$ cat config.mk
export PLATFORM = ihp-sg13g2
export DESIGN_NAME = fft8_pipelined
export DESIGN_NICKNAME = d
export VERILOG_FILES = /design/src/rtl/fft8_pipelined.sv
export SDC_FILE = /design/constraint.sdc
export NUM_CORES = 1
export LEC_CHECK = 0
export ABC_AREA = 1
export BUFFER_PORTS_ARGS = -buffer_cell sg13g2_buf_4
export CAP_MARGIN = 25
export CELL_PAD_IN_SITES_DETAIL_PLACEMENT = 2
export CELL_PAD_IN_SITES_GLOBAL_PLACEMENT = 2
export CORE_MARGIN = 22
export CORE_UTILIZATION = 39
export DETAILED_ROUTE_END_ITERATION = 7
export GPL_TIMING_DRIVEN = 1
export PLACE_DENSITY_LB_ADDON = 0.1
export SYNTH_ARGS = -nofsm -noshare
export SYNTH_HDL_FRONTEND = slang
export SYNTH_SLANG_ARGS = --single-unit
$ cat constraint.sdc
create_clock -name clk -period 4.5 [get_ports clk]
set_input_delay 0.9 -clock clk [delete_from_list [all_inputs] [get_ports clk]]
set_output_delay 0.9 -clock clk [all_outputs]
set_load 0.01 [all_outputs]
$ cat src/rtl/fft8_pipelined.sv
// rtl/fft8_pipelined.sv - pipelined 8-point radix-2 DIT complex DFT, 5-bit in / 7-bit saturated out; optional input register via FFT8_IN_REG_EN
module fft8_pipelined (
    input  logic              clk,
    input  logic              rst_n,
    input  logic signed [4:0] x_r_0, x_r_1, x_r_2, x_r_3, x_r_4, x_r_5, x_r_6, x_r_7,
    input  logic signed [4:0] x_i_0, x_i_1, x_i_2, x_i_3, x_i_4, x_i_5, x_i_6, x_i_7,
    output logic signed [6:0] y_r_0, y_r_1, y_r_2, y_r_3, y_r_4, y_r_5, y_r_6, y_r_7,
    output logic signed [6:0] y_i_0, y_i_1, y_i_2, y_i_3, y_i_4, y_i_5, y_i_6, y_i_7
);
    // Stage-1 pair k takes samples (BR[2k], BR[2k+1]) so the bins come out in natural order.
    localparam int BR [8] = '{0, 4, 2, 6, 1, 5, 3, 7};

    logic signed [4:0] xp_r [8];
    logic signed [4:0] xp_i [8];
    logic signed [4:0] a_r  [8];
    logic signed [4:0] a_i  [8];
    logic signed [5:0] s1_r_d [8], s1_i_d [8], s1_r [8], s1_i [8];
    logic signed [6:0] s2_r_d [8], s2_i_d [8], s2_r [8], s2_i [8];
    logic signed [6:0] y_r_d  [8], y_i_d  [8], y_r  [8], y_i  [8];

    assign xp_r = '{x_r_0, x_r_1, x_r_2, x_r_3, x_r_4, x_r_5, x_r_6, x_r_7};
    assign xp_i = '{x_i_0, x_i_1, x_i_2, x_i_3, x_i_4, x_i_5, x_i_6, x_i_7};

`ifdef FFT8_IN_REG_EN
    always_ff @(posedge clk or negedge rst_n) begin
        if (!rst_n) begin
            for (int k = 0; k < 8; k++) begin
                a_r[k] <= '0;
                a_i[k] <= '0;
            end
        end else begin
            a_r <= xp_r;
            a_i <= xp_i;
        end
    end
`else
    assign a_r = xp_r;
    assign a_i = xp_i;
`endif

    // Multiply by 181/256, rounding half toward +inf.
    function automatic logic signed [9:0] cmul(input logic signed [9:0] v);
        logic signed [17:0] p;
        p = 18'(v) * 18'sd181 + 18'sd128;
        return 10'(p >>> 8);
    endfunction

    function automatic logic signed [6:0] sat7(input logic signed [9:0] v);
        if (v > 10'sd63)
            return 7'sd63;
        else if (v < -10'sd64)
            return -7'sd64;
        else
            return v[6:0];
    endfunction

    always_comb begin
        for (int k = 0; k < 4; k++) begin
            s1_r_d[2*k]   = 6'(a_r[BR[2*k]]) + 6'(a_r[BR[2*k+1]]);
            s1_i_d[2*k]   = 6'(a_i[BR[2*k]]) + 6'(a_i[BR[2*k+1]]);
            s1_r_d[2*k+1] = 6'(a_r[BR[2*k]]) - 6'(a_r[BR[2*k+1]]);
            s1_i_d[2*k+1] = 6'(a_i[BR[2*k]]) - 6'(a_i[BR[2*k+1]]);
        end
    end

    // Two 4-point DFTs (even half in 0..3, odd half in 4..7); -j is a swap and negate.
    always_comb begin
        for (int g = 0; g < 8; g += 4) begin
            s2_r_d[g]   = 7'(s1_r[g])   + 7'(s1_r[g+2]);
            s2_i_d[g]   = 7'(s1_i[g])   + 7'(s1_i[g+2]);
            s2_r_d[g+2] = 7'(s1_r[g])   - 7'(s1_r[g+2]);
            s2_i_d[g+2] = 7'(s1_i[g])   - 7'(s1_i[g+2]);
            s2_r_d[g+1] = 7'(s1_r[g+1]) + 7'(s1_i[g+3]);
            s2_i_d[g+1] = 7'(s1_i[g+1]) - 7'(s1_r[g+3]);
            s2_r_d[g+3] = 7'(s1_r[g+1]) - 7'(s1_i[g+3]);
            s2_i_d[g+3] = 7'(s1_i[g+1]) + 7'(s1_r[g+3]);
        end
    end

    always_comb begin
        logic signed [9:0] o_r, o_i, t_r, t_i, e_r, e_i;
        for (int k = 0; k < 4; k++) begin
            o_r = 10'(s2_r[k+4]);
            o_i = 10'(s2_i[k+4]);
            e_r = 10'(s2_r[k]);
            e_i = 10'(s2_i[k]);
            case (k)
                1: begin
                    t_r = cmul(o_r + o_i);
                    t_i = cmul(o_i - o_r);
                end
                2: begin
                    t_r = o_i;
                    t_i = -o_r;
                end
                3: begin
                    t_r = cmul(o_i - o_r);
                    t_i = cmul(-(o_r + o_i));
                end
                default: begin
                    t_r = o_r;
                    t_i = o_i;
                end
            endcase
            y_r_d[k]   = sat7(e_r + t_r);
            y_i_d[k]   = sat7(e_i + t_i);
            y_r_d[k+4] = sat7(e_r - t_r);
            y_i_d[k+4] = sat7(e_i - t_i);
        end
    end

    always_ff @(posedge clk or negedge rst_n) begin
        if (!rst_n) begin
            for (int k = 0; k < 8; k++) begin
                s1_r[k] <= '0;
                s1_i[k] <= '0;
                s2_r[k] <= '0;
                s2_i[k] <= '0;
                y_r[k]  <= '0;
                y_i[k]  <= '0;
            end
        end else begin
            s1_r <= s1_r_d;
            s1_i <= s1_i_d;
            s2_r <= s2_r_d;
            s2_i <= s2_i_d;
            y_r  <= y_r_d;
            y_i  <= y_i_d;
        end
    end

    assign {y_r_0, y_r_1, y_r_2, y_r_3, y_r_4, y_r_5, y_r_6, y_r_7} =
           {y_r[0], y_r[1], y_r[2], y_r[3], y_r[4], y_r[5], y_r[6], y_r[7]};
    assign {y_i_0, y_i_1, y_i_2, y_i_3, y_i_4, y_i_5, y_i_6, y_i_7} =
           {y_i[0], y_i[1], y_i[2], y_i[3], y_i[4], y_i[5], y_i[6], y_i[7]};
endmodule

$ cat ihp-sg13g2_excerpts/config.mk
# Excerpt of ihp-sg13g2/config.mk
# A value set with ?= is a default, which the design's own settings replace.
export DONT_USE_CELLS += \
sg13g2_lgcp_1 \
sg13g2_sighold \
sg13g2_slgcp_1 \
sg13g2_dfrbp_2
export IO_PLACER_V ?= Metal2
export IO_PLACER_H ?= Metal3
export CORE_MARGIN ?= 17.5
export PLACE_DENSITY ?= 0.65
export MIN_ROUTING_LAYER    ?= Metal2
export MAX_ROUTING_LAYER    ?= Metal5
$ cat ihp-sg13g2_excerpts/tech.lef
# Excerpt of ihp-sg13g2/lef/sg13g2_tech.lef
LAYER Metal2
  TYPE ROUTING ;
  DIRECTION VERTICAL ;
  PITCH 0.48 ;
  WIDTH 0.20 ;
END Metal2
LAYER Metal3
  TYPE ROUTING ;
  DIRECTION HORIZONTAL ;
  PITCH 0.42 ;
  WIDTH 0.20 ;
END Metal3
LAYER Metal4
  TYPE ROUTING ;
  DIRECTION VERTICAL ;
  PITCH 0.48 ;
  WIDTH 0.20 ;
END Metal4
LAYER Metal5
  TYPE ROUTING ;
  DIRECTION HORIZONTAL ;
  PITCH 0.42 ;
  WIDTH 0.20 ;
END Metal5
# Excerpt of ihp-sg13g2/lef/sg13g2_stdcell.lef
SITE CoreSite
  CLASS CORE ;
  SIZE 0.48 BY 3.78 ;
END CoreSite
$ cat ihp-sg13g2_excerpts/setRC.tcl
# Excerpt of ihp-sg13g2/setRC.tcl
# kohm/um and pF/um, for estimates until the routed wires are extracted.
set_layer_rc -layer Metal2 -resistance 2.53519E-03 -capacitance 1.69121E-04
set_layer_rc -layer Metal3 -resistance 1.54329E-03 -capacitance 1.82832E-04
set_layer_rc -layer Metal4 -resistance 6.31424E-04 -capacitance 1.66454E-04
set_layer_rc -layer Metal5 -resistance 6.84051E-04 -capacitance 8.57431E-05
set_wire_rc -signal -resistance 2.07259E-03 -capacitance 1.73072E-04
set_wire_rc -clock -resistance 2.48603E-03 -capacitance 1.44812E-04
$ cat ihp-sg13g2_excerpts/cells.lib
/* Excerpt of the cell library that the flow read, with its values unchanged. Cells: for some kinds
   of gate, the type with the most total area after synthesis of run 1. Some cells of the worst
   setup path after synthesis of run 1 are included. Delay tables are given for some arcs of that
   path. Further tables are examples, with their first few index points only. Other cells,
   attributes and tables are omitted. */
/* ihp-sg13g2/lib/sg13g2_stdcell_typ_1p20V_25C.lib */
library (sg13g2_stdcell_typ_1p20V_25C) {
  delay_model : table_lookup;
  capacitive_load_unit (1,pf);
  leakage_power_unit : "1pW";
  time_unit : "1ns";
  voltage_unit : "1V";
  nom_temperature : 25;
  nom_voltage : 1.2;
  operating_conditions (sg13g2_stdcell_typ_1p20V_25C) {
    process : 1;
    temperature : 25;
    voltage : 1.2;
  }
  lu_table_template (TIMING_DELAY_7x7ds1) {
    variable_1 : input_net_transition;
    variable_2 : total_output_net_capacitance;
  }
  power_lut_template (passive_POWER_7x1ds1) {
    variable_1 : input_transition_time;
  }
  cell (sg13g2_dfrbpq_1) {
    area : 48.9888;
    cell_leakage_power : 510.516;
    pin (Q) {
      direction : "output";
      function : "IQ";
      max_capacitance : 0.3;
    }
    pin (CLK) {
      direction : "input";
      capacitance : 0.00276968;
      rise_capacitance : 0.00296935;
      fall_capacitance : 0.00253673;
      internal_power () {
        rise_power (passive_POWER_7x1ds1) {
          index_1 ("0.0186, 0.0966, 0.174");
          values ( \
            "0.0110468, 0.0106605, 0.0106869" \
          );
        }
      }
    }
    pin (D) {
      direction : "input";
      capacitance : 0.00141962;
      rise_capacitance : 0.00140953;
      fall_capacitance : 0.00142972;
    }
    pin (RESET_B) {
      direction : "input";
      capacitance : 0.00508666;
      rise_capacitance : 0.00509659;
      fall_capacitance : 0.00507838;
    }
    ff (IQ,IQN) {
      clear : "RESET_B'";
      clocked_on : "CLK";
      next_state : "D";
    }
  }
  cell (sg13g2_nand2_1) {
    area : 7.2576;
    cell_leakage_power : 81.2456;
    pin (Y) {
      direction : "output";
      function : "!(A*B)";
      max_capacitance : 0.3;
    }
    pin (A) {
      direction : "input";
      capacitance : 0.00288593;
      rise_capacitance : 0.00292764;
      fall_capacitance : 0.00284422;
    }
    pin (B) {
      direction : "input";
      capacitance : 0.00297812;
      rise_capacitance : 0.00309603;
      fall_capacitance : 0.0028602;
    }
  }
  cell (sg13g2_o21ai_1) {
    area : 9.072;
    pin (Y) {
      direction : "output";
      function : "!((A1+A2)*B1)";
      max_capacitance : 0.3;
      timing () {
        related_pin : "A2";
        timing_sense : negative_unate;
        timing_type : combinational;
        cell_rise (TIMING_DELAY_7x7ds1) {
          index_1 ("0.0186, 0.0966, 0.174, 0.3294, 0.6408, 1.263, 2.5074");
          index_2 ("0.001, 0.0234, 0.039, 0.0648, 0.108, 0.18, 0.3");
          values ( \
            "0.0584838, 0.216364, 0.323736, 0.501108, 0.797254, 1.29094, 2.11355", \
            "0.0878974, 0.251992, 0.359716, 0.537206, 0.834034, 1.32767, 2.1505", \
            "0.108542, 0.286795, 0.394957, 0.572486, 0.869307, 1.3633, 2.186", \
            "0.138326, 0.351492, 0.466028, 0.646014, 0.942668, 1.43697, 2.25916", \
            "0.182284, 0.454787, 0.590403, 0.787454, 1.09313, 1.58775, 2.4096", \
            "0.246029, 0.602823, 0.773941, 1.01491, 1.36082, 1.8818, 2.7062", \
            "0.341258, 0.812032, 1.03885, 1.34698, 1.78162, 2.39048, 3.28783" \
          );
        }
      }
    }
    pin (A1) {
      direction : "input";
      capacitance : 0.00337155;
      rise_capacitance : 0.00346418;
      fall_capacitance : 0.00327892;
    }
    pin (A2) {
      direction : "input";
      capacitance : 0.0033406;
      rise_capacitance : 0.00352754;
      fall_capacitance : 0.00315366;
    }
    pin (B1) {
      direction : "input";
      capacitance : 0.00320963;
      rise_capacitance : 0.00329962;
      fall_capacitance : 0.00311964;
    }
  }
  cell (sg13g2_xnor2_1) {
    area : 14.5152;
    cell_leakage_power : 194.767;
    pin (Y) {
      direction : "output";
      function : "!(A^B)";
      max_capacitance : 0.3;
      timing () {
        related_pin : "B";
        timing_sense : non_unate;
        timing_type : combinational;
        cell_rise (TIMING_DELAY_7x7ds1) {
          index_1 ("0.0186, 0.0966, 0.174, 0.3294, 0.6408, 1.263, 2.5074");
          index_2 ("0.001, 0.0234, 0.039, 0.0648, 0.108, 0.18, 0.3");
          values ( \
            "0.04714, 0.18021, 0.270233, 0.418857, 0.667403, 1.08137, 1.77114", \
            "0.0754391, 0.216223, 0.306536, 0.455278, 0.70431, 1.11826, 1.80917", \
            "0.0931871, 0.250497, 0.341779, 0.490536, 0.739384, 1.15429, 1.84316", \
            "0.117208, 0.310498, 0.410206, 0.56315, 0.812356, 1.22616, 1.91621", \
            "0.149833, 0.402467, 0.524303, 0.697577, 0.959387, 1.37655, 2.06584", \
            "0.191337, 0.52849, 0.685582, 0.903255, 1.20989, 1.66133, 2.36013", \
            "0.243792, 0.692733, 0.905899, 1.19166, 1.58563, 2.13011, 2.91259" \
          );
        }
      }
    }
    pin (A) {
      direction : "input";
      capacitance : 0.00562179;
      rise_capacitance : 0.00565498;
      fall_capacitance : 0.0055886;
    }
    pin (B) {
      direction : "input";
      capacitance : 0.00508831;
      rise_capacitance : 0.00510961;
      fall_capacitance : 0.00506701;
    }
  }
}
The excerpt's cells in the synthesized netlist of run 1
Cells by type: dfrbpq_1 (count 304, area of all instances 14892.6 µm²); xnor2_1 (count 382, area of all instances 5544.8 µm²); nand2_1 (count 666, area of all instances 4833.6 µm²); o21ai_1 (count 259, area of all instances 2349.6 µm²); types not in the excerpt (27) (count 1349, area of all instances 11837.0 µm²); total (count 2960, area of all instances 39457.6 µm²).

Slew, load and delay along the worst setup path after synthesis of run 1
OpenSTA, ideal clock, no wires.

Kind: reg-to-reg. Clock arrival at the launching flip-flop: 0.0000 ns.

Arc by arc: dfrbpq_1 (pins CLK->Q, edges rise->rise, slew at the input 0.0000 ns, fanout 4, load capacitance 0.0143 pF, arc delay 0.1860 ns); xnor2_1 (pins B->Y, edges rise->rise, slew at the input 0.0683 ns, fanout 1, load capacitance 0.0087 pF, arc delay 0.1126 ns); buf_8 (pins A->X, edges rise->rise, slew at the input 0.1072 ns, fanout 6, load capacitance 0.0223 pF, arc delay 0.1055 ns); nand2_1 (pins A->Y, edges rise->fall, slew at the input 0.0287 ns, fanout 2, load capacitance 0.0089 pF, arc delay 0.0670 ns); o21ai_1 (pins A1->Y, edges fall->rise, slew at the input 0.0686 ns, fanout 2, load capacitance 0.0109 pF, arc delay 0.1555 ns); nand2_2 (pins A->Y, edges rise->fall, slew at the input 0.1446 ns, fanout 1, load capacitance 0.0055 pF, arc delay 0.0694 ns); nand2_2 (pins A->Y, edges fall->rise, slew at the input 0.0504 ns, fanout 2, load capacitance 0.0109 pF, arc delay 0.0444 ns); nand2_2 (pins A->Y, edges rise->fall, slew at the input 0.0412 ns, fanout 1, load capacitance 0.0055 pF, arc delay 0.0443 ns); nand2_2 (pins A->Y, edges fall->rise, slew at the input 0.0422 ns, fanout 2, load capacitance 0.0080 pF, arc delay 0.0373 ns); or2_1 (pins B->X, edges rise->rise, slew at the input 0.0356 ns, fanout 2, load capacitance 0.0086 pF, arc delay 0.0820 ns); nand2_2 (pins A->Y, edges rise->fall, slew at the input 0.0478 ns, fanout 1, load capacitance 0.0084 pF, arc delay 0.0532 ns); buf_8 (pins A->X, edges fall->fall, slew at the input 0.0424 ns, fanout 8, load capacitance 0.0326 pF, arc delay 0.0856 ns); (+17 left out); xnor2_1 (pins B->Y, edges rise->rise, slew at the input 0.0461 ns, fanout 3, load capacitance 0.0103 pF, arc delay 0.1136 ns); xnor2_1 (pins B->Y, edges rise->rise, slew at the input 0.1212 ns, fanout 4, load capacitance 0.0203 pF, arc delay 0.2072 ns); inv_2 (pins A->Y, edges rise->fall, slew at the input 0.2018 ns, fanout 1, load capacitance 0.0055 pF, arc delay 0.0562 ns); nand2_2 (pins B->Y, edges fall->rise, slew at the input 0.0418 ns, fanout 1, load capacitance 0.0057 pF, arc delay 0.0391 ns); nand2_2 (pins A->Y, edges rise->fall, slew at the input 0.0326 ns, fanout 2, load capacitance 0.0106 pF, arc delay 0.0533 ns); nand2_2 (pins A->Y, edges fall->rise, slew at the input 0.0458 ns, fanout 2, load capacitance 0.0086 pF, arc delay 0.0393 ns); nand2_2 (pins A->Y, edges rise->fall, slew at the input 0.0462 ns, fanout 3, load capacitance 0.0111 pF, arc delay 0.0589 ns); o21ai_1 (pins A2->Y, edges fall->rise, slew at the input 0.0494 ns, fanout 3, load capacitance 0.0103 pF, arc delay 0.1365 ns); inv_1 (pins A->Y, edges rise->fall, slew at the input 0.1424 ns, fanout 1, load capacitance 0.0031 pF, arc delay 0.0547 ns); o21ai_1 (pins B1->Y, edges fall->rise, slew at the input 0.0380 ns, fanout 1, load capacitance 0.0039 pF, arc delay 0.0427 ns); buf_4 (pins A->X, edges rise->rise, slew at the input 0.0796 ns, fanout 6, load capacitance 0.0357 pF, arc delay 0.1322 ns); nand2_2 (pins B->Y, edges rise->fall, slew at the input 0.0539 ns, fanout 1, load capacitance 0.0014 pF, arc delay 0.0453 ns).

Data arrival time: 3.5111 ns. Data required time: 4.3816 ns. Path slack: 0.8706 ns.

==> impl_metrics.prom, run 1 <==
# TYPE chip_impl_metric gauge
chip_impl_info{name="startpoint_type",value="flip-flop"} 1
chip_impl_metric{name="clock_latency",unit="ns"} 0.28
chip_impl_info{name="worst_r2r_endpoint",value="y_i_1[0]"} 1
chip_impl_info{name="regToRegStartpoint",value="s2_r[0]"} 1
chip_impl_metric{name="fanout_violations",unit=""} 0
chip_impl_info{name="cts_tree",value="built"} 1
chip_impl_metric{name="route.detailed.wl_per_inst",unit="um"} 27.95
chip_impl_metric{name="dr_total_vias",unit=""} 18652
chip_impl_metric{name="floorplan.initialDensity",unit="%"} 39.58
chip_impl_metric{name="transition_time_of_the_tightest_slew_check_pin",unit="ns"} 0.4176
chip_impl_info{name="rsz0062_at_grt",value="yes"} 1
chip_impl_info{name="top_post_synthesis_cells_by_area",value="dfrbpq_1 38%, xnor2_1 14%, nand2_1 12%"} 1
chip_impl_metric{name="clk_pin_slew_worst_paths",unit="ns"} 0.03
chip_impl_metric{name="globalRouteTotalUtil",unit="%"} 8.969
chip_impl_metric{name="fp.dieH",unit="um"} 362.1
chip_impl_metric{name="worst_slew_margin_rel",unit="%"} 83.35
chip_impl_metric{name="worst-endpoint-required",unit="ns"} 4.66
chip_impl_metric{name="post_layout_nonfiller_instances",unit=""} 3307
chip_impl_metric{name="period_minus_slack",unit="ns"} 4.137
chip_impl_metric{name="detailed_place_hpwl",unit="um"} 77010
chip_impl_metric{name="antenna_cells_inserted",unit=""} 0
chip_impl_metric{name="critPathArrivalTime",unit="ns"} 4.29
chip_impl_metric{name="regToRegSetupSlack",unit="ns"} 0.36
chip_impl_info{name="ctsRootBufferMaster",value="buf_16"} 1
chip_impl_metric{name="yosys.area_share.xor_xnor",unit="%"} 19.39
chip_impl_metric{name="layout.cell_area.non_filler",unit="um2"} 45180
chip_impl_metric{name="ctsHtreeMaxLevel",unit=""} 3
chip_impl_metric{name="place_area",unit="um2"} 42070
chip_impl_metric{name="place.port_buffers",unit=""} 193
chip_impl_metric{name="detail_route.drc_violations",unit=""} 0
chip_impl_metric{name="postRouteAntennaNets",unit=""} 0
chip_impl_metric{name="yosys-mux-area-fraction",unit="%"} 0
chip_impl_metric{name="die_area",unit="um2"} 131100
chip_impl_metric{name="synthesis.nets",unit=""} 3042
chip_impl_metric{name="numClockSinks",unit=""} 304
chip_impl_info{name="hold_class",value="reg2reg"} 1
chip_impl_metric{name="syn-instance-count",unit=""} 2960
chip_impl_metric{name="initialDrtViolationCount",unit=""} 603
chip_impl_metric{name="maxCapViolCount",unit=""} 0
chip_impl_metric{name="timing.critical_path.slowest_cell_delay",unit="ns"} 0.21
chip_impl_metric{name="grt-ovfl-total",unit=""} 0
chip_impl_info{name="worst_setup_path_class",value="reg2reg"} 1
chip_impl_metric{name="pin_count",unit=""} 194
chip_impl_metric{name="routed_wl",unit="um"} 92420
chip_impl_info{name="crit_slowest_cell",value="dfrbpq_1"} 1
chip_impl_metric{name="maxSlewViolCount",unit=""} 0
chip_impl_metric{name="rows",unit=""} 83
chip_impl_metric{name="core-area",unit="um2"} 99690
chip_impl_metric{name="post_synth_num_cell_types",unit=""} 31
chip_impl_metric{name="grt_max_degree",unit=""} 9
chip_impl_info{name="top_cell_type_by_total_area_after_synthesis",value="dfrbpq_1"} 1
chip_impl_metric{name="finish.net_count",unit=""} 3389
chip_impl_metric{name="report.final.setup_viol",unit=""} 0
chip_impl_metric{name="ctsLongestPathBuffers",unit=""} 3
chip_impl_info{name="crit_path_end_kind",value="flip-flop"} 1
chip_impl_metric{name="hold_viol_final",unit=""} 0
chip_impl_info{name="critical_path.endpoint",value="y_i_1[0]"} 1
chip_impl_metric{name="share_of_the_clock_period_used_by_the_worst_path_after_layout",unit="%"} 91.93
chip_impl_metric{name="syn_area_per_cell",unit="um2"} 13.33
chip_impl_metric{name="floorplan.tapcells",unit=""} 0
chip_impl_metric{name="yosysWarnings",unit=""} 1
chip_impl_metric{name="pre_cts_slack",unit="ns"} -0.0006586
chip_impl_metric{name="avgViaCountPerCell",unit=""} 5.640
chip_impl_metric{name="grt_pass1_wl",unit="um"} 139400
chip_impl_metric{name="synthSimpleGateAreaFrac",unit="%"} 26.81
chip_impl_metric{name="synth_compound_gate_area_share",unit="%"} 8.622
chip_impl_metric{name="post-route-worst-setup-slack",unit="ns"} 0.3631
chip_impl_metric{name="critical_path.max_fanout",unit=""} 6
chip_impl_metric{name="share_of_post_route_cells_with_drive_strength_above_1",unit="%"} 13.06
chip_impl_metric{name="numPlacedInstances",unit=""} 3157
chip_impl_metric{name="rr_worst_depth",unit=""} 47
chip_impl_metric{name="die_width",unit="um"} 362.1
chip_impl_metric{name="antenna_violations_before_repair",unit=""} 0
chip_impl_info{name="synth_comb_area_leader",value="simple AND/OR/NAND/NOR gates"} 1
chip_impl_metric{name="areaGrowthSynthToFinish",unit="%"} 14.49
chip_impl_metric{name="gp_congestion",unit=""} 0.5468
chip_impl_info{name="crit_path_start",value="s2_r[0]"} 1
chip_impl_info{name="status",value="finished clean"} 1
chip_impl_metric{name="seq_area_frac_synth",unit="%"} 37.74
chip_impl_metric{name="synth.top_cell.area_share",unit="%"} 37.74
chip_impl_metric{name="synth.ff_latch_count",unit=""} 304
chip_impl_metric{name="number_of_global_route_vias_before_repair",unit=""} 20163
chip_impl_info{name="most_frequent_cell_on_critical_path",value="nand2_2"} 1
chip_impl_metric{name="first_pass_detailed_route_iteration_total",unit=""} 4
chip_impl_metric{name="post_synth_instance_area",unit="um2"} 39460
chip_impl_metric{name="cts_hold_buffers",unit=""} 0
chip_impl_metric{name="fin_worst_skew",unit="ns"} 0.009215
chip_impl_metric{name="tritoncts.num_buffers",unit=""} 47
chip_impl_metric{name="maxClockFrequency",unit="MHz"} 241.7
[cell usage after synthesis]
| library cell | number |
|---|---|
| nor2b_1 | 43 |
| a22oi_1 | 3 |
| nand2_2 | 113 |
| o21ai_1 | 259 |
| nor3_2 | 1 |
| nor2_2 | 5 |
| nand2_1 | 666 |
| inv_2 | 15 |
| nand2b_2 | 5 |
| nor2_1 | 144 |
| inv_4 | 2 |
| a21oi_1 | 80 |
| a21o_1 | 14 |
| or2_1 | 5 |
| buf_4 | 15 |
| inv_1 | 393 |
| buf_2 | 12 |
| nor4_1 | 2 |
| nand3b_1 | 9 |
| nand2b_1 | 100 |
| a21oi_2 | 7 |
| nand3_1 | 174 |
| xnor2_1 | 382 |
| buf_1 | 27 |
| a221oi_1 | 1 |
| and2_1 | 11 |
| dfrbpq_1 | 304 |
| nand4_1 | 9 |
| buf_8 | 6 |
| xor2_1 | 145 |
| nor3_1 | 8 |
[through the flow]
step | setup TNS [ns] | hold WS (ns) | utilization, %
2_1_floorplan | 0 | 0.2800 | -
3_3_place_gp | 0 | 0.2992 | 42.20
3_5_place_dp | -0.0006586 | 0.3039 | 42.20
4_1_cts | 0 | 0.3094 | 44.44
5_1_grt | -2.587 | 0.3316 | 45.32
6_report | 0 | 0.3052 | 45.32
[worst max-delay path: cells and delay by family (launching register included)]
| kind | cells | cell delay, ns |
|---|---|---|
| AO/OA/AOI/OAI | 2 | 0.23 |
| flip-flops | 1 | 0.21 |
| AND/OR/NAND/NOR | 38 | 2.77 |
| XOR/XNOR | 3 | 0.43 |
| buffers and inverters | 4 | 0.38 |
[layout by cell type (no fill, tap or decap), types with 3 or more instances in the layout]
cell type	synthesis	routed
nor2b_1	43	41
inv_2	15	16
a21o_1	14	14
xnor2_1	382	382
buf_4	15	199
nand4_1	9	9
a21oi_1	80	75
buf_16	0	49
nand3_1	174	174
nor2_1	144	140
xor2_1	145	145
a21oi_2	7	12
nand2_2	113	124
buf_2	12	12
dfrbpq_1	304	304
nor3_1	8	8
and2_1	11	11
nand2_1	666	655
nand2b_1	100	99
nand2b_2	5	6
nand3b_1	9	9
nor2_2	5	9
a22oi_1	3	3
o21ai_1	259	259
inv_1	393	392
buf_1	27	147
or2_1	5	5
[sequential cells by signal, indices dropped and copies added, names as in the netlist, 44 cells and up]
register,flops
s2_i,52
s2_r,52
s1_i,44
s1_r,44
[kinds of logic after synthesis]
kind of cell,after synthesis
simple gates,1295
xor+xnor,527
buf+inv,470
compound gates,364
flops,304
[routing by layer]
layer   track usage (%)  vias up  routed length (um)
Metal5                0        -                  50
Metal4          0.02254        2                 834
Metal3            14.08      153               39170
Metal2            22.62     8414               52370
Metal1                -    10083                   -
[how the worst min path moves through the flow]
stage,slack (ns),to,cells after the start,start
after detailed placement,0.30,s2_r[34],2,s1_r[41]
final,0.31,s2_i[41],2,s1_i[47]
after floorplan,0.28,s2_i[27],2,s1_i[11]
after global placement,0.30,s2_i[13],2,s1_i[23]
after global routing,0.33,s2_r[34],2,s1_r[41]
after CTS,0.31,s2_r[34],2,s1_r[41]
[final cells by class]
| cell class | count | area, um2 |
|---|---|---|
| clock buffer | 49 | 2223 |
| fill | 6698 | 54520 |
| inverter | 410 | 2272 |
| multi-input combinational | 2186 | 21730 |
| sequential | 304 | 14890 |
| timing repair buffer | 358 | 4064 |
[what timing repair did]
item | CTS | global route
setup endpoints to repair | 6 | 53
setup buffers | 2 | 99
pin swaps | 1 | 49
gates resized for setup | 0 | 24
Power of run 1 is left out: the tool's default activity adds up to more than one toggle a clock period on the data nets, which glitch-free logic cannot reach.
==> inputs of run 2 (changes only) <==
--- a/config.mk
+++ b/config.mk
@@ -14,7 +14,7 @@
 export CORE_UTILIZATION = 39
 export DETAILED_ROUTE_END_ITERATION = 7
 export GPL_TIMING_DRIVEN = 1
-export PLACE_DENSITY_LB_ADDON = 0.1
+export PLACE_DENSITY = 0.85
 export SYNTH_ARGS = -nofsm -noshare
 export SYNTH_HDL_FRONTEND = slang
 export SYNTH_SLANG_ARGS = --single-unit
==> run 2 against run 1 <==
Against the previous run:
- global-route usage grew 0.30 points
- count of clock-buffer cells in the layout is the same
- clock skew grew 0.0032 ns
- register-to-register slack lost 0.12 ns
==> impl_metrics.prom, run 2 (same netlist as run 1, synthesis figures left out) <==
# TYPE chip_impl_metric gauge
chip_impl_metric{name="dr_total_vias",unit=""} 19200
chip_impl_info{name="startpoint_type",value="flip-flop"} 1
chip_impl_metric{name="antenna_violations_before_repair",unit=""} 1
chip_impl_metric{name="ctsHtreeMaxLevel",unit=""} 3
chip_impl_metric{name="core-area",unit="um2"} 99690
chip_impl_metric{name="initialDrtViolationCount",unit=""} 847
chip_impl_info{name="status",value="finished clean"} 1
chip_impl_metric{name="fp.dieH",unit="um"} 362.1
chip_impl_metric{name="share_of_the_clock_period_used_by_the_worst_path_after_layout",unit="%"} 94.52
chip_impl_info{name="ctsRootBufferMaster",value="buf_16"} 1
chip_impl_metric{name="fin_worst_skew",unit="ns"} 0.01241
chip_impl_metric{name="antenna_cells_inserted",unit=""} 0
chip_impl_metric{name="post_layout_nonfiller_instances",unit=""} 3320
chip_impl_metric{name="grt_pass1_wl",unit="um"} 144300
chip_impl_metric{name="rows",unit=""} 83
chip_impl_metric{name="share_of_post_route_cells_with_drive_strength_above_1",unit="%"} 13.77
chip_impl_metric{name="numClockSinks",unit=""} 304
chip_impl_metric{name="detail_route.drc_violations",unit=""} 0
chip_impl_metric{name="critical_path.max_fanout",unit=""} 6
chip_impl_metric{name="clock_latency",unit="ns"} 0.28
chip_impl_metric{name="cts_hold_buffers",unit=""} 0
chip_impl_metric{name="worst_slew_margin_rel",unit="%"} 85.58
chip_impl_metric{name="areaGrowthSynthToFinish",unit="%"} 14.96
chip_impl_info{name="crit_path_end_kind",value="flip-flop"} 1
chip_impl_metric{name="first_pass_detailed_route_iteration_total",unit=""} 4
chip_impl_metric{name="maxClockFrequency",unit="MHz"} 235.1
chip_impl_metric{name="routed_wl",unit="um"} 96900
chip_impl_metric{name="route.detailed.wl_per_inst",unit="um"} 29.19
chip_impl_metric{name="avgViaCountPerCell",unit=""} 5.783
chip_impl_metric{name="ctsLongestPathBuffers",unit=""} 3
chip_impl_info{name="crit_slowest_cell",value="dfrbpq_1"} 1
chip_impl_metric{name="maxCapViolCount",unit=""} 0
chip_impl_metric{name="floorplan.initialDensity",unit="%"} 39.58
chip_impl_info{name="final_common_cell",value="nand2_1"} 1
chip_impl_metric{name="critPathArrivalTime",unit="ns"} 4.41
chip_impl_metric{name="maxSlewViolCount",unit=""} 0
chip_impl_metric{name="hold_viol_final",unit=""} 0
chip_impl_metric{name="timing.critical_path.slowest_cell_delay",unit="ns"} 0.21
chip_impl_info{name="hold_class",value="reg2reg"} 1
chip_impl_metric{name="die_area",unit="um2"} 131100
chip_impl_info{name="worst_setup_path_class",value="reg2reg"} 1
chip_impl_metric{name="gp_congestion",unit=""} 0.5555
chip_impl_metric{name="floorplan.tapcells",unit=""} 0
chip_impl_metric{name="post-route-worst-setup-slack",unit="ns"} 0.2466
chip_impl_metric{name="numPlacedInstances",unit=""} 3156
chip_impl_metric{name="clk_pin_slew_worst_paths",unit="ns"} 0.02
chip_impl_metric{name="number_of_global_route_vias_before_repair",unit=""} 20450
chip_impl_metric{name="postRouteAntennaNets",unit=""} 0
chip_impl_info{name="most_frequent_cell_on_critical_path",value="nand2_1"} 1
chip_impl_metric{name="worst-endpoint-required",unit="ns"} 4.65
chip_impl_metric{name="report.final.setup_viol",unit=""} 0
chip_impl_metric{name="pin_count",unit=""} 194
chip_impl_metric{name="pre_cts_slack",unit="ns"} -0.03374
chip_impl_info{name="leading_cell_types_in_the_layout_fill_and_taps_excluded",value="642 x nand2_1, 390 x inv_1, 382 x xnor2_1"} 1
chip_impl_metric{name="period_minus_slack",unit="ns"} 4.253
chip_impl_metric{name="fanout_violations",unit=""} 0
chip_impl_info{name="cts_tree",value="built"} 1
chip_impl_metric{name="transition_time_of_the_tightest_slew_check_pin",unit="ns"} 0.3615
chip_impl_metric{name="finish.net_count",unit=""} 3402
chip_impl_metric{name="final.hold.worst_slack",unit="ns"} 0.3185
chip_impl_metric{name="die_width",unit="um"} 362.1
chip_impl_metric{name="globalRouteTotalUtil",unit="%"} 9.267
chip_impl_metric{name="grt_max_degree",unit=""} 9
chip_impl_metric{name="grt-ovfl-total",unit=""} 0
chip_impl_metric{name="number_of_cells_traversed_by_the_worst_hold_path",unit=""} 2
chip_impl_metric{name="place.port_buffers",unit=""} 193
chip_impl_info{name="reg_top3",value="s2_i: 52 flops, s2_r: 52 flops"} 1
chip_impl_metric{name="rr_worst_depth",unit=""} 40
chip_impl_metric{name="detailed_place_hpwl",unit="um"} 78180
chip_impl_metric{name="tritoncts.num_buffers",unit=""} 47
[run 2: worst paths after layout]
| path | start | to | slack, ns |
|---|---|---|---|
| min in group asynchronous | rst_n | s2_i[55] | 0.98 |
| hold reg to reg | s1_r[5] | s2_i[6] | 0.32 |
| setup reg to reg | s2_r[0] | y_r_3[2] | 0.25 |
| setup / recovery | s2_r[0] | y_r_3[2] | 0.25 |
| hold / removal | s1_r[5] | s2_i[6] | 0.32 |
| max in group asynchronous | rst_n | y_r_5[6] | 2.46 |
[run 2: layout make-up]
class                           instances  area, um2
Sequential cell                       304      14890
Inverter                              410       2275
Multi-Input combinational cell       2186      21780
Clock buffer                           49       2223
Fill cell                            6693      54330
Timing Repair Buffer                  371       4186
[run 2: routing by layer]
layer,wire [um],vias up,track usage [%]
Metal1,-,10124,-
Metal2,54920,8832,23.73
Metal3,40280,242,14.24
Metal4,1695,2,0.04509
Metal5,2,-,0
[run 2: worst max-delay path, delay by kind of cell, from the launching register on]
family | cells | cell delay (ns)
XOR/XNOR | 6 | 0.94
buffers and inverters | 5 | 0.45
AND/OR/NAND/NOR | 24 | 1.96
flip-flops | 1 | 0.21
AO/OA/AOI/OAI | 5 | 0.57
[run 2: what timing repair did]
item,4_1_cts,5_1_grt
pin swaps,2,69
endpoints found under the setup margin,19,52
gates resized for setup,0,43
setup buffers,4,111
cloned,0,0
[run 2: through the flow]
| step | area [um2] | util (%) | TNS, ns |
|---|---|---|---|
| global route | 45360 | 45.50 | -4.223 |
| floorplan | 39460 | - | 0 |
| global placement | 42050 | 42.18 | 0 |
| finish | 45360 | 45.50 | 0 |
| CTS | 44310 | 44.44 | 0 |
| detailed placement | 42050 | 42.18 | -0.1129 |
Power of run 2 is left out for the same reason.
